==> src/rtl/muldiv_unit.sv <==
// Iterative multiply/divide unit: one bit per cycle; 2*WIDTH result in hi/lo.
// Ports: clk, reset (async, active-low), start/op/a/b in;
// busy/done/div_zero/hi/lo out.
// Optional MULDIV_EARLY_OUT_EN: multiplies finish once the multiplier runs out.
module muldiv_unit #(
  parameter int WIDTH = 32
) (
  input  logic             clk,
  input  logic             reset,
  input  logic             start,
  input  logic [1:0]       op,
  input  logic [WIDTH-1:0] a,
  input  logic [WIDTH-1:0] b,
  output logic             busy,
  output logic             done,
  output logic [WIDTH-1:0] hi,
  output logic [WIDTH-1:0] lo,
  output logic             div_zero
);

  localparam int W2 = 2 * WIDTH;
  localparam int CW = $clog2(WIDTH);

  localparam logic [1:0] S_IDLE = 2'd0;
  localparam logic [1:0] S_RUN  = 2'd1;
  localparam logic [1:0] S_FIN  = 2'd2;

  localparam logic [CW-1:0] CNT_LAST = CW'(WIDTH - 1);

  logic [1:0]       state_q, state_d;
  logic             is_div_q, is_div_d;
  logic             neg_res_q, neg_res_d;
  logic             neg_rem_q, neg_rem_d;
  logic             dz_q, dz_d;
  logic [CW-1:0]    cnt_q, cnt_d;
  logic [W2-1:0]    mcand_q, mcand_d;
  logic [WIDTH-1:0] mplr_q, mplr_d;
  logic [W2-1:0]    acc_q, acc_d;
  logic             busy_q, busy_d;
  logic             done_q, done_d;
  logic             dzo_q, dzo_d;
  logic [WIDTH-1:0] hi_q, hi_d;
  logic [WIDTH-1:0] lo_q, lo_d;

  logic             a_neg, b_neg;
  logic [WIDTH-1:0] a_mag, b_mag;
  logic             in_div, in_dz;

  always_comb begin
    a_neg  = ~op[0] & a[WIDTH-1];
    b_neg  = ~op[0] & b[WIDTH-1];
    a_mag  = a_neg ? (~a + WIDTH'(1)) : a;
    b_mag  = b_neg ? (~b + WIDTH'(1)) : b;
    in_div = op[1];
    in_dz  = op[1] & (b == '0);
  end

  logic [W2-1:0]  mul_nxt;
  logic [W2:0]    shl;
  logic [WIDTH:0] top;
  logic [WIDTH:0] diff;
  logic [W2-1:0]  div_nxt;

  always_comb begin
    mul_nxt = mplr_q[0] ? (acc_q + mcand_q) : acc_q;
    shl     = {acc_q, 1'b0};
    top     = shl[W2:WIDTH];
    diff    = top - {1'b0, mplr_q};
    // A borrow means the trial subtraction failed: keep the shifted rest.
    if (diff[WIDTH])
      div_nxt = shl[W2-1:0];
    else
      div_nxt = {diff[WIDTH-1:0], shl[WIDTH-1:1], 1'b1};
  end

  logic [W2-1:0]    prod_fix;
  logic [WIDTH-1:0] quo_fix;
  logic [WIDTH-1:0] rem_fix;

  always_comb begin
    prod_fix = neg_res_q ? (~acc_q + W2'(1)) : acc_q;
    quo_fix  = neg_res_q ? (~acc_q[WIDTH-1:0] + WIDTH'(1))
                         : acc_q[WIDTH-1:0];
    rem_fix  = neg_rem_q ? (~acc_q[W2-1:WIDTH] + WIDTH'(1))
                         : acc_q[W2-1:WIDTH];
  end

  always_comb begin
    state_d   = state_q;
    is_div_d  = is_div_q;
    neg_res_d = neg_res_q;
    neg_rem_d = neg_rem_q;
    dz_d      = dz_q;
    cnt_d     = cnt_q;
    mcand_d   = mcand_q;
    mplr_d    = mplr_q;
    acc_d     = acc_q;
    busy_d    = busy_q;
    done_d    = 1'b0;
    dzo_d     = 1'b0;
    hi_d      = hi_q;
    lo_d      = lo_q;

    unique case (state_q)
      S_IDLE: begin
        if (start) begin
          is_div_d  = in_div;
          neg_res_d = a_neg ^ b_neg;
          neg_rem_d = a_neg;
          dz_d      = in_dz;
          cnt_d     = '0;
          mplr_d    = b_mag;
          busy_d    = 1'b1;
          if (in_div) begin
            acc_d   = {{WIDTH{1'b0}}, a_mag};
            mcand_d = '0;
          end else begin
            acc_d   = '0;
            mcand_d = {{WIDTH{1'b0}}, a_mag};
          end
          if (in_dz) begin
            // Raw dividend is parked here so hi can return it untouched.
            mcand_d = {{WIDTH{1'b0}}, a};
            state_d = S_FIN;
          end else begin
            state_d = S_RUN;
`ifdef MULDIV_EARLY_OUT_EN
            if (!in_div && (b_mag == '0))
              state_d = S_FIN;
`endif
          end
        end
      end

      S_RUN: begin
        cnt_d = cnt_q + CW'(1);
        if (is_div_q) begin
          acc_d = div_nxt;
        end else begin
          acc_d   = mul_nxt;
          mcand_d = mcand_q << 1;
          mplr_d  = mplr_q >> 1;
        end
        if (cnt_q == CNT_LAST)
          state_d = S_FIN;
`ifdef MULDIV_EARLY_OUT_EN
        else if (!is_div_q && ((mplr_q >> 1) == '0))
          state_d = S_FIN;
`endif
      end

      S_FIN: begin
        state_d = S_IDLE;
        busy_d  = 1'b0;
        done_d  = 1'b1;
        dzo_d   = dz_q;
        if (dz_q) begin
          hi_d = mcand_q[WIDTH-1:0];
          lo_d = '1;
        end else if (is_div_q) begin
          hi_d = rem_fix;
          lo_d = quo_fix;
        end else begin
          hi_d = prod_fix[W2-1:WIDTH];
          lo_d = prod_fix[WIDTH-1:0];
        end
      end

      default: begin
        state_d = S_IDLE;
        busy_d  = 1'b0;
      end
    endcase
  end

  always_ff @(posedge clk or negedge reset) begin
    if (!reset) begin
      state_q   <= S_IDLE;
      is_div_q  <= 1'b0;
      neg_res_q <= 1'b0;
      neg_rem_q <= 1'b0;
      dz_q      <= 1'b0;
      cnt_q     <= '0;
      mcand_q   <= '0;
      mplr_q    <= '0;
      acc_q     <= '0;
      busy_q    <= 1'b0;
      done_q    <= 1'b0;
      dzo_q     <= 1'b0;
      hi_q      <= '0;
      lo_q      <= '0;
    end else begin
      state_q   <= state_d;
      is_div_q  <= is_div_d;
      neg_res_q <= neg_res_d;
      neg_rem_q <= neg_rem_d;
      dz_q      <= dz_d;
      cnt_q     <= cnt_d;
      mcand_q   <= mcand_d;
      mplr_q    <= mplr_d;
      acc_q     <= acc_d;
      busy_q    <= busy_d;
      done_q    <= done_d;
      dzo_q     <= dzo_d;
      hi_q      <= hi_d;
      lo_q      <= lo_d;
    end
  end

  assign busy     = busy_q;
  assign done     = done_q;
  assign div_zero = dzo_q;
  assign hi       = hi_q;
  assign lo       = lo_q;

endmodule

==> config.mk <==
export PLATFORM = ihp-sg13g2
export DESIGN_NAME = muldiv_unit
export DESIGN_NICKNAME = d
export VERILOG_FILES = /design/src/rtl/muldiv_unit.sv
export SDC_FILE = /design/constraint.sdc
export NUM_CORES = 1
export LEC_CHECK = 0
export ABC_CLOCK_PERIOD_IN_PS = 3300
export BUFFER_PORTS_ARGS = -buffer_cell sg13g2_buf_4
export CORE_ASPECT_RATIO = 1.5
export CORE_MARGIN = 18
export CORE_UTILIZATION = 30
export CTS_CLUSTER_SIZE = 6
export DETAILED_ROUTE_END_ITERATION = 8
export PLACE_DENSITY_LB_ADDON = 0.05
export REMOVE_ABC_BUFFERS = 1
export SLEW_MARGIN = 0
export SYNTH_ARGS = -nofsm -noshare
export SYNTH_HDL_FRONTEND = slang
export SYNTH_SLANG_ARGS = --single-unit
==> constraint.sdc <==
create_clock -name clk -period 3.3 [get_ports clk]
set_input_delay 0.66 -clock clk [delete_from_list [all_inputs] [get_ports clk]]
set_output_delay 0.66 -clock clk [all_outputs]
set_load 0.02 [all_outputs]
# After elaboration in Yosys (flattened, before gate mapping)
# Cells that the tools add are included.
# W data, S select, Z words.
dict set report op_classes {
  reduce_logical 9
  n_bitwise 11
  muxes 33
  eq_ne 7
  n_addsub 8
}
# op count
set ops {}
lappend ops {{$mux W64} 8}
lappend ops {{$mux W32} 12}
lappend ops {{$pmux W64 S2} 2}
lappend ops {{$add A32 B1 Y32 const B} 4}
lappend ops {{$not A32 Y32} 4}
lappend ops {{$add A64 B1 Y64 const B} 1}
lappend ops {{$add A64 B64 Y64} 1}
lappend ops {{$not A64 Y64} 1}
lappend ops {{$pmux W32 S2} 1}
lappend ops {{$sub A33 B32 Y33} 1}
lappend ops {{$logic_not A32 Y1} 1}
lappend ops {{$pmux W5 S2} 1}
lappend ops {{$reduce_and A2 Y1} 4}
lappend ops {{$mux W2} 3}
lappend ops {{$ne A2 B2 Y1 const B} 3}
lappend ops {{$reduce_and A3 Y1} 2}
lappend ops {{$add A5 B1 Y5 const B} 1}
lappend ops {{$eq A5 B5 Y1 const B} 1}
lappend ops {{$mux W5} 1}
lappend ops {{$pmux W2 S2} 1}
lappend ops {{$and A1 B1 Y1} 3}
lappend ops {{$mux W1} 3}
lappend ops {{$ne A3 B3 Y1 const B} 1}
lappend ops {{$eq A2 B1 Y1 const B} 1}
lappend ops {{other kinds (6)} 7}
dict set report totals {
  out_inout_bits 67
  word_cells 82
  input_bits 69
  regBits 238
}

# Longest topological paths before layout
# Gate-level depths: netlist of the first run.
dict set report logic_depth {
  word_depth 7
  ltp_mapped 20
  mapped_depth_nobuf 13
}

# Worst setup path after synthesis of the first run
# No wires, ideal clock.
dict set report synth_path {
  path_kind {in2reg}
  startpoint {in b[0]}
  endpoint {reg mcand_q[21]}
  setup_time_ps 130
  required_time_ps 3170
  path_stages 16
  path_buffers 4
  path_slack_ps 656
  t_arrival_ps 2514
  path_cell_list {buf_8 -> nor4_2 -> nand4_1 -> nor4_2 -> nand4_1 -> buf_4 -> nor4_2 -> nand2b_2 -> nor3_2 -> and3_2 -> and2_2 -> buf_8 -> buf_16 -> o21ai_1 -> a21o_1 -> o21ai_1}
}
dict set report synth_via {
  elab_chain_len 5
}
# element line
set synth_rtl {}
lappend synth_rtl {{start, declared} 13} ;# input logic [WIDTH-1:0] b,
lappend synth_rtl {{$logic_not A32 Y1} 55} ;# in_dz = op[1] & (b == '0);
lappend synth_rtl {{$and A1 B1 Y1} 55}
lappend synth_rtl {{$mux W64} 121} ;# if (in_dz) begin
lappend synth_rtl {{$mux W64} 106} ;# if (start) begin
lappend synth_rtl {{$pmux W64 S2} 104} ;# unique case (state_q)
lappend synth_rtl {{end signal, assigned} 199} ;# mcand_q <= mcand_d;
lappend synth_rtl {{end, declared} 36} ;# logic [W2-1:0] mcand_q, mcand_d;
# Every way passes these cells. The select of a mux whose other input is x is not followed.
# A chain may end at the register's enable or synchronous reset.

# Worst setup path after layout of the first run
dict set report layout_path {
  startpoint {reg acc_q[43]}
  endpoint {reg acc_q[35]}
}
dict set report layout_via {
  elab_chain_len 4
}
# element line
set layout_rtl {}
lappend layout_rtl {{start, declared} 38} ;# logic [W2-1:0] acc_q, acc_d;
lappend layout_rtl {{start signal, assigned} 186} ;# acc_q <= '0;
lappend layout_rtl {{start signal, assigned} 201} ;# acc_q <= acc_d;
lappend layout_rtl {{$sub A33 B32 Y33} 68} ;# diff = top - {1'b0, mplr_q};
lappend layout_rtl {{$mux W64} 70} ;# if (diff[WIDTH])
lappend layout_rtl {{$mux W64} 137} ;# if (is_div_q) begin
lappend layout_rtl {{$pmux W64 S2} 104}
# Every way passes these cells.

==> results.cfg, run 1 <==
[worst_setup_path]
worstSetupStartpointType = register
worst-path-max-fanout = 8
arrival_ps = 3090
required_ps = 3390
crit_type = register to register
worstSetupEndpointType = register

[place]
place_congestion = 0.480
dp_hpwl_um = 93700
placed_area_um2 = 39600
port_buffers = 135
pre_cts_slack_ps = 161

[floorplan]
ios = 136
initial_core_util_pct = 30.2
rows = 115
dieWidth_um = 327
fp.dieArea_um2 = 154000
die_h_um = 472
coreArea_um2 = 126000
num_tap_cells = 0

[drt]
drt-wirelength-per-cell_um = 35.8
drtAntennaViolNets = 0
firstDrtPassIters = 5
dr_total_vias = 21300
drc_errors = 0
avgViaCountPerCell = 6.73
first_iter_violations = 1463
wl_um = 113000

[cells_and_area]
syn2layout_area_growth_pct = 9.89
postLayoutCellArea_um2 = 41800
drive_gt1_share_pct = 8.52
layout.nets = 3229
fin_util_pct = 33.1
antenna_cells = 0

[sta]
slew_viol_final = 0
setup_ws_ps = 300
max_freq_mhz = 333
period_minus_slack_ps = 3000
finalSetupTns_ps = 0
relSlewSlack_pct = 75.1
rsz0062_at_grt = no
whs_ps = 280
finalSetupViolCount = 0
worst_pin_slew_ps = 624
clock_skew_ps = 7.66
drv_fanout = 0
final_hold_viol_count = 0
fin_crit_sh_pct = 90.9

[synthesis]
netlist_instances = 2987
yosys.area_share.xor_xnor_pct = 10.1
yosys.area.top_type = dfrbpq_1
yosysUniqueCellTypes = 40
ys_warn_count = 1
seq_area_frac_synth_pct = 30.6
synth-compound-area-share_pct = 23.4
synth-simple-area-share_pct = 23.6
synth_area_um2 = 38100
avgSynthCellArea_um2 = 12.7
synth_top_flop_cell = dfrbpq_1
synth-seq-cells = 238
synth_top_area_share_pct = 30.6
yosys-top-cells-area = dfrbpq_1 31%, o21ai_1 9.4%, xnor2_1 7.1%, buf_1 5.2%, nand2_1 5.0%
synth_comb_area_leader = simple AND/OR/NAND/NOR gates
muxShareOfSynthArea_pct = 0.715

[grt]
grt_max_degree = 9
antenna_found_initial = 0
grt_pass1_vias = 20600
grt_overflow = 0
grt_first_pass_wirelength_um = 165000
track_usage_pct = 9.47

[hold_path]
min_path_type = register to register

[clock_network]
cts_buffers = 49
cts.htree.levels = 3
clk_pin_slew_ps = 20
clk_latency_ps = 290
cts_buffer_depth = 3
cts_resized = 0
cts_tree = done
clock-sinks = 238
cts_setup_buffers = 0
hold_buffers = 0
root_buffer = buf_16

[run_status]
status = completed

[pwr]
cellLeakagePower_uw = 5.45
ir_drop_uv = 8420
powerDensity_nw_per_um2 = 478

[run]
maxCapViolCount = 0
through the flow:
step | power [uW] | std cells
after floorplan | 12800 | 2603
after global placement | 16700 | 3109
after detailed placement | 16800 | 3109
after CTS | 20100 | 3159
after global routing | 21500 | 3159
final | 20000 | 3159
cell families after synthesis:
kind of cell	after synthesis
xor+xnor	264
simple gates	1027
compound gates	865
flops	238
buf+inv	578
mux	15
routing by layer:
layer	wire, um	global-route usage (%)	vias up
Metal5	18	0	-
Metal4	5310	0.541	2
Metal3	44600	13.2	575
Metal2	63200	25.5	10000
Metal1	-	-	10700
sequential cells by signal, summed over array words and instances (netlist names), 2 cells and up:
signal   count
mcand_q     64
hi          32
state_q      2
lo          32
cnt_q        5
mplr_q      32
acc_q       64
path summary, 6_finish.rpt:
check	from	endpoint	slack [ps]	cells after the start
max reg2reg	acc_q[43]$_DFFE_PN0P_	acc_q[35]$_DFFE_PN0P_	300	17
min reg2reg	hi[14]$_DFFE_PN0P_	hi[14]$_DFFE_PN0P_	280	2
min in group asynchronous	reset	lo[23]$_DFFE_PN0P_	710	2
max	acc_q[43]$_DFFE_PN0P_	acc_q[35]$_DFFE_PN0P_	300	17
max in group asynchronous	reset	mplr_q[5]$_DFFE_PN0P_	1790	5
min	hi[14]$_DFFE_PN0P_	hi[14]$_DFFE_PN0P_	280	2
cells in the final DEF, fill, tap and decap left out, types with 17 or more instances in the layout:
cell type    n
a21o_1      83
buf_2       25
nor2b_1     48
and3_1      18
or3_1       17
o21ai_1    396
a21oi_1    162
nand2b_1    58
dfrbpq_1   238
buf_1      330
buf_16      50
a221oi_1    88
nor2_1     252
and2_1      56
inv_1      193
xnor2_1    187
a22oi_1    128
nor4_1      33
nor3_1      87
nand4_1     38
or2_1       29
buf_4      147
nand2_1    263
xor2_1      77
nand3_1     70
cells in the mapped netlist, types with 27 or more instances:
library cell,instances
xnor2_1,187
nand2_1,263
nand2b_1,58
or2_1,29
and2_1,56
nor2_1,252
nor3_1,87
a221oi_1,88
buf_2,71
nor2b_1,48
buf_4,27
buf_1,273
xor2_1,77
o21ai_1,396
dfrbpq_1,238
nand4_1,38
a22oi_1,128
nor4_1,34
nand3_1,70
inv_1,193
a21oi_1,162
a21o_1,83
worst max-delay path, cell delays in order (launching register included):
cell and delay (ps):
dfrbpq_1 190, nor2b_1 220, a221oi_1 140, a221oi_1 320
nor4_1 130, nor4_1 140, o21ai_1 130, buf_4 120
a221oi_1 170, buf_2 130, nor3_1 70, o21ai_1 140
and3_1 260, buf_8 140, buf_4 120, nor2_1 50
xnor2_1 100, o21ai_1 230
where the power goes:
group / internal, uW / switching (uW)
Combinational: 4020 / 6490
Sequential: 5370 / 834
Clock: 2160 / 1100
Total: 11500 / 8430
layout make-up:
type / instances / area, um2
clock buffer: 49 / 2220
clock inverter: 1 / 7.26
fill: 8569 / 84400
inverter: 194 / 1060
multi-input combinational: 2171 / 22000
sequential: 238 / 11700
timing repair buffer: 506 / 4870
No activity file was read; power rests on OpenSTA's default activity.
==> run 2, diff against run 1 <==
--- a/config.mk
+++ b/config.mk
@@ -9,7 +9,7 @@
 export BUFFER_PORTS_ARGS = -buffer_cell sg13g2_buf_4
 export CORE_ASPECT_RATIO = 1.5
 export CORE_MARGIN = 18
-export CORE_UTILIZATION = 30
+export CORE_UTILIZATION = 58
 export CTS_CLUSTER_SIZE = 6
 export DETAILED_ROUTE_END_ITERATION = 8
 export PLACE_DENSITY_LB_ADDON = 0.05
==> results.cfg, run 2 (synthesis gave the netlist of run 1 again) <==
[run_status]
status = completed

[clock_network]
cts.htree.levels = 3
cts_buffer_depth = 3
cts_setup_buffers = 0
clock-sinks = 238
root_buffer = buf_16
clk_latency_ps = 270
hold_buffers = 0
cts_buffers = 49
clk_pin_slew_ps = 20
cts_tree = done
cts_resized = 0

[sta]
max_freq_mhz = 339
clock_skew_ps = 7.89
rsz0062_at_grt = no
relSlewSlack_pct = 71.8
worst_pin_slew_ps = 706
fin_crit_sh_pct = 89.4
slew_viol_final = 0
final_hold_viol_count = 0
period_minus_slack_ps = 2950
finalSetupViolCount = 0
drv_fanout = 0

[worst_setup_path]
reg2reg_depth = 15
worstSetupStartpointType = register
critical-path-slowest-cell = nor4_1
worst-path-max-fanout = 8
required_ps = 3410
path_delay_family = simple AND/OR/NAND/NOR gates
arrival_ps = 3060
r2r-start = acc_q[41]$_DFFE_PN0P_
crit_chain = nor2b_1 -> a21oi_1 -> nor4_1 -> nor4_1 -> nor4_1 -> o21ai_1 -> a221oi_1 -> or3_1 -> nand4_1 -> and3_1 -> buf_8 -> buf_8 -> nor2_1 -> xnor2_1 -> o21ai_1
critPathBufInv = 2
r2r_end = acc_q[35]$_DFFE_PN0P_
r2r_setup_slack_ps = 350
path_common_cell = nor4_1
crit_type = register to register
cp-startpoint = acc_q[41]$_DFFE_PN0P_
worstSetupEndpointType = register
cp-endpoint = acc_q[35]$_DFFE_PN0P_
cp_slowest_stage_delay_ps = 400
path_depth = 15

[floorplan]
dieWidth_um = 245
coreArea_um2 = 64700
fp.dieArea_um2 = 85800
ios = 136
rows = 82
initial_core_util_pct = 58.8
die_h_um = 350
num_tap_cells = 0

[cells_and_area]
fin_util_pct = 63.7
antenna_cells = 0
layout.nets = 3159
layout_commonest_cell = o21ai_1
reg_top3 = acc_q: 64 flops, mcand_q: 64 flops
layout_common_cells = 396 x o21ai_1, 286 x buf_1, 263 x nand2_1
postLayoutCellArea_um2 = 41200
drive_gt1_share_pct = 7.83
syn2layout_area_growth_pct = 8.26

[pwr]
cellLeakagePower_uw = 1.69
p_seq_share_pct = 32.3
power.internal_uw = 11400
swShare_pct = 41.2
ir_drop_uv = 12100
comb_power_share_pct = 51.3
p_clk_share_pct = 16.4
powerDensity_nw_per_um2 = 469
switchingPower_uw = 7970

[grt]
grt_pass1_vias = 20000
track_usage_pct = 14.2
antenna_found_initial = 0
grt_first_pass_wirelength_um = 143000
grt_overflow = 0
grt_max_degree = 9

[drt]
drtAntennaViolNets = 0
drc_errors = 0
dr_total_vias = 21700
firstDrtPassIters = 5
first_iter_violations = 1885
wl_um = 94000
avgViaCountPerCell = 7.03
drt-wirelength-per-cell_um = 30.4

[place]
placed_area_um2 = 39000
dp_hpwl_um = 75700
place_congestion = 0.518
port_buffers = 135

[hold_path]
min_from = hi[14]$_DFFE_PN0P_
min_path_type = register to register

[run]
maxCapViolCount = 0
==> run 2: power groups by stage <==
stage | combinational [uW] | clock (uW) | sequential (uW)
2_1_floorplan | 6510 | 0 | 6310
3_3_place_gp | 9480 | 0 | 6210
3_5_place_dp | 9700 | 0 | 6240
4_1_cts | 9780 | 3180 | 6220
5_1_grt | 10900 | 3300 | 6340
6_report | 9920 | 3170 | 6240
==> run 2: per-stage QoR <==
stage / hold WS, ps / setup TNS, ps / std cells / setup slack (ps) / total power, uW
3_3_place_gp: 275 / 0 / 3039 / 142 / 15700
5_1_grt: 301 / 0 / 3089 / 125 / 20600
6_report: 283 / 0 / 3089 / 350 / 19300
3_5_place_dp: 282 / 0 / 3039 / 130 / 15900
2_1_floorplan: 273 / -71930 / 2603 / -1160 / 12800
4_1_cts: 289 / 0 / 3089 / 365 / 19200
==> run 2: cell type report <==
class,instances,area (um2)
multi-input cells,2171,22000
clock inverters,1,7.26
flip-flops and latches,238,11700
repair buffers,436,4260
fillers,3547,23500
clock buffers,49,2220
inverters,194,1060
==> run 2: worst min-delay path by stage <==
stage | end | slack (ps) | depth (start not counted)
5_1_grt | busy$_DFFE_PN0P_ | 300 | 2
3_5_place_dp | hi[14]$_DFFE_PN0P_ | 280 | 2
3_3_place_gp | hi[8]$_DFFE_PN0P_ | 280 | 2
4_1_cts | hi[14]$_DFFE_PN0P_ | 290 | 2
6_report | hi[14]$_DFFE_PN0P_ | 280 | 2
2_1_floorplan | neg_rem_q$_DFFE_PN0P_ | 270 | 2
==> run 2: worst register-to-register path, delay by kind of cell (launching register included) <==
kind	cells	stage delay (ps)
AOI/OAI and AO/OA	4	680
DFF	1	250
buffers and inverters	2	220
xor gates and xnor gates	1	100
and+or+nand+nor	8	1550
==> run 2: routing by layer <==
layer / GRT usage [%] / wire (um) / vias to the layer above
Metal1: - / - / 10500
Metal2: 39.3 / 48900 / 10000
Metal3: 18.7 / 35700 / 1153
Metal4: 1.44 / 9370 / 10
Metal5: 0 / 56 / -
==> run 3, diff against run 2 <==
--- a/config.mk
+++ b/config.mk
@@ -9,11 +9,12 @@
 export BUFFER_PORTS_ARGS = -buffer_cell sg13g2_buf_4
 export CORE_ASPECT_RATIO = 1.5
 export CORE_MARGIN = 18
-export CORE_UTILIZATION = 58
+export CORE_UTILIZATION = 55
 export CTS_CLUSTER_SIZE = 6
 export DETAILED_ROUTE_END_ITERATION = 8
 export PLACE_DENSITY_LB_ADDON = 0.05
 export REMOVE_ABC_BUFFERS = 1
+export SETUP_SLACK_MARGIN = 0.2
 export SLEW_MARGIN = 0
 export SYNTH_ARGS = -nofsm -noshare
 export SYNTH_HDL_FRONTEND = slang
==> results.cfg, run 3 (synthesis gave the netlist of run 1 again) <==
[run_status]
status = completed

[cells_and_area]
layout_common_cells = 396 x o21ai_1, 329 x buf_1, 263 x nand2_1
postLayoutCellArea_um2 = 41700
reg_top3 = acc_q: 64 flops, mcand_q: 64 flops
layout_commonest_cell = o21ai_1
antenna_cells = 0
syn2layout_area_growth_pct = 9.43
final_cells = 3146
layout.nets = 3216
fin_util_pct = 60.4
drive_gt1_share_pct = 8.20

[pwr]
powerDensity_nw_per_um2 = 467
cellLeakagePower_uw = 1.92
total_power_uw = 19500
ir_drop_uv = 17900

[grt]
antenna_found_initial = 0
grt_first_pass_wirelength_um = 143000
grt_pass1_vias = 20100
track_usage_pct = 13.7
grt_overflow = 0
grt_max_degree = 9

[sta]
finalSetupViolCount = 0
max_freq_mhz = 344
drv_fanout = 0
relSlewSlack_pct = 70.3
rsz0062_at_grt = no
worst_pin_slew_ps = 745
period_minus_slack_ps = 2900
slew_viol_final = 0
clock_skew_ps = 10.2
final_hold_viol_count = 0
fin_crit_sh_pct = 88.0
whs_ps = 282

[place]
port_buffers = 135
placed_area_um2 = 39200
place_inst = 3068
place_congestion = 0.510
dp_hpwl_um = 77700

[worst_setup_path]
worst-path-max-fanout = 6
r2r_setup_slack_ps = 400
path_delay_family = simple AND/OR/NAND/NOR gates
arrival_ps = 3040
critPathBufInv = 1
worstSetupStartpointType = register
crit_type = register to register
crit_chain = or4_1 -> or4_1 -> nor4_2 -> nand4_1 -> nor4_2 -> nand4_1 -> and2_1 -> buf_1 -> nor2_2 -> o21ai_1 -> xnor2_1 -> nor2_1 -> a21oi_1 -> o21ai_1
cp_slowest_stage_delay_ps = 320
critical-path-slowest-cell = nand4_1
worstSetupEndpointType = register
required_ps = 3440

[clock_network]
clk_latency_ps = 270
root_buffer = buf_16
clock-sinks = 238
cts_buffer_depth = 3
cts_buffers = 49
cts_tree = done
clk_pin_slew_ps = 20
cts.htree.levels = 3

[run]
maxCapViolCount = 0

[drt]
wl_um = 95400
avgViaCountPerCell = 6.90
first_iter_violations = 1727
drc_errors = 0
dr_total_vias = 21700
drtAntennaViolNets = 0
drt-wirelength-per-cell_um = 30.3
firstDrtPassIters = 5

[floorplan]
dieWidth_um = 251
num_tap_cells = 0
coreArea_um2 = 68900
initial_core_util_pct = 55.2
ios = 136
fp.dieArea_um2 = 89900
die_h_um = 358
rows = 85

[hold_path]
min_path_type = register to register
[run 3: power by group]
group | internal (uW) | total [uW] | switching (uW)
Combinational | 3900 | 10100 | 6210
Sequential | 5370 | 6170 | 808
Clock | 2160 | 3170 | 1010
Total | 11400 | 19500 | 8030
[run 3: repair_timing]
action	in CTS	in global routing
endpoints found under the hold margin	0	0
setup buffers	0	28
resized for setup	0	3
hold buffers	0	0
endpoints found under the setup margin	0	51
[run 3: cell type report]
cell class | count | area, um2
inverter | 194 | 1060
clock buffer | 49 | 2220
fill | 3865 | 27300
multi-input combinational | 2171 | 22000
clock inverter | 1 | 7.26
timing repair buffer | 493 | 4700
sequential | 238 | 11700
[run 3: worst reg2reg max path, stage by stage, from the launching register on]
cell	delay, ps
dfrbpq_1	220
or4_1	270
or4_1	230
nor4_2	180
nand4_1	260
nor4_2	210
nand4_1	320
and2_1	220
buf_1	200
nor2_2	160
o21ai_1	80
xnor2_1	110
nor2_1	130
a21oi_1	70
o21ai_1	100
[run 3: path summary, 6_finish.rpt]
| path | endpoint | cells after the start | from |
|---|---|---|---|
| hold / removal | hi[18]$_DFFE_PN0P_ | 2 | hi[18]$_DFFE_PN0P_ |
| min in group asynchronous | cnt_q[4]$_DFFE_PN0P_ | 2 | reset |
| setup / recovery | hi[10]$_DFFE_PN0P_ | 14 | acc_q[3]$_DFFE_PN0P_ |
| setup reg to reg | hi[10]$_DFFE_PN0P_ | 14 | acc_q[3]$_DFFE_PN0P_ |
| hold reg to reg | hi[18]$_DFFE_PN0P_ | 2 | hi[18]$_DFFE_PN0P_ |
| max in group asynchronous | acc_q[44]$_DFFE_PN0P_ | 5 | reset |
[run 3: metrics by stage]
| step | setup TNS (ps) | setup WS (ps) |
|---|---|---|
| 6_report | 0 | 397 |
| 4_1_cts | 0 | 277 |
| 3_5_place_dp | -102 | -24.2 |
| 3_3_place_gp | 0 | 77.1 |
| 5_1_grt | 0 | 206 |
| 2_1_floorplan | -71930 | -1160 |
[run 3: metal layers]
metal	up-vias	global-route usage [%]	wire length, um
Metal1	10600	-	-
Metal3	1055	18.8	37300
Metal5	-	0	20
Metal4	6	1.28	8470
Metal2	10000	36.3	49600
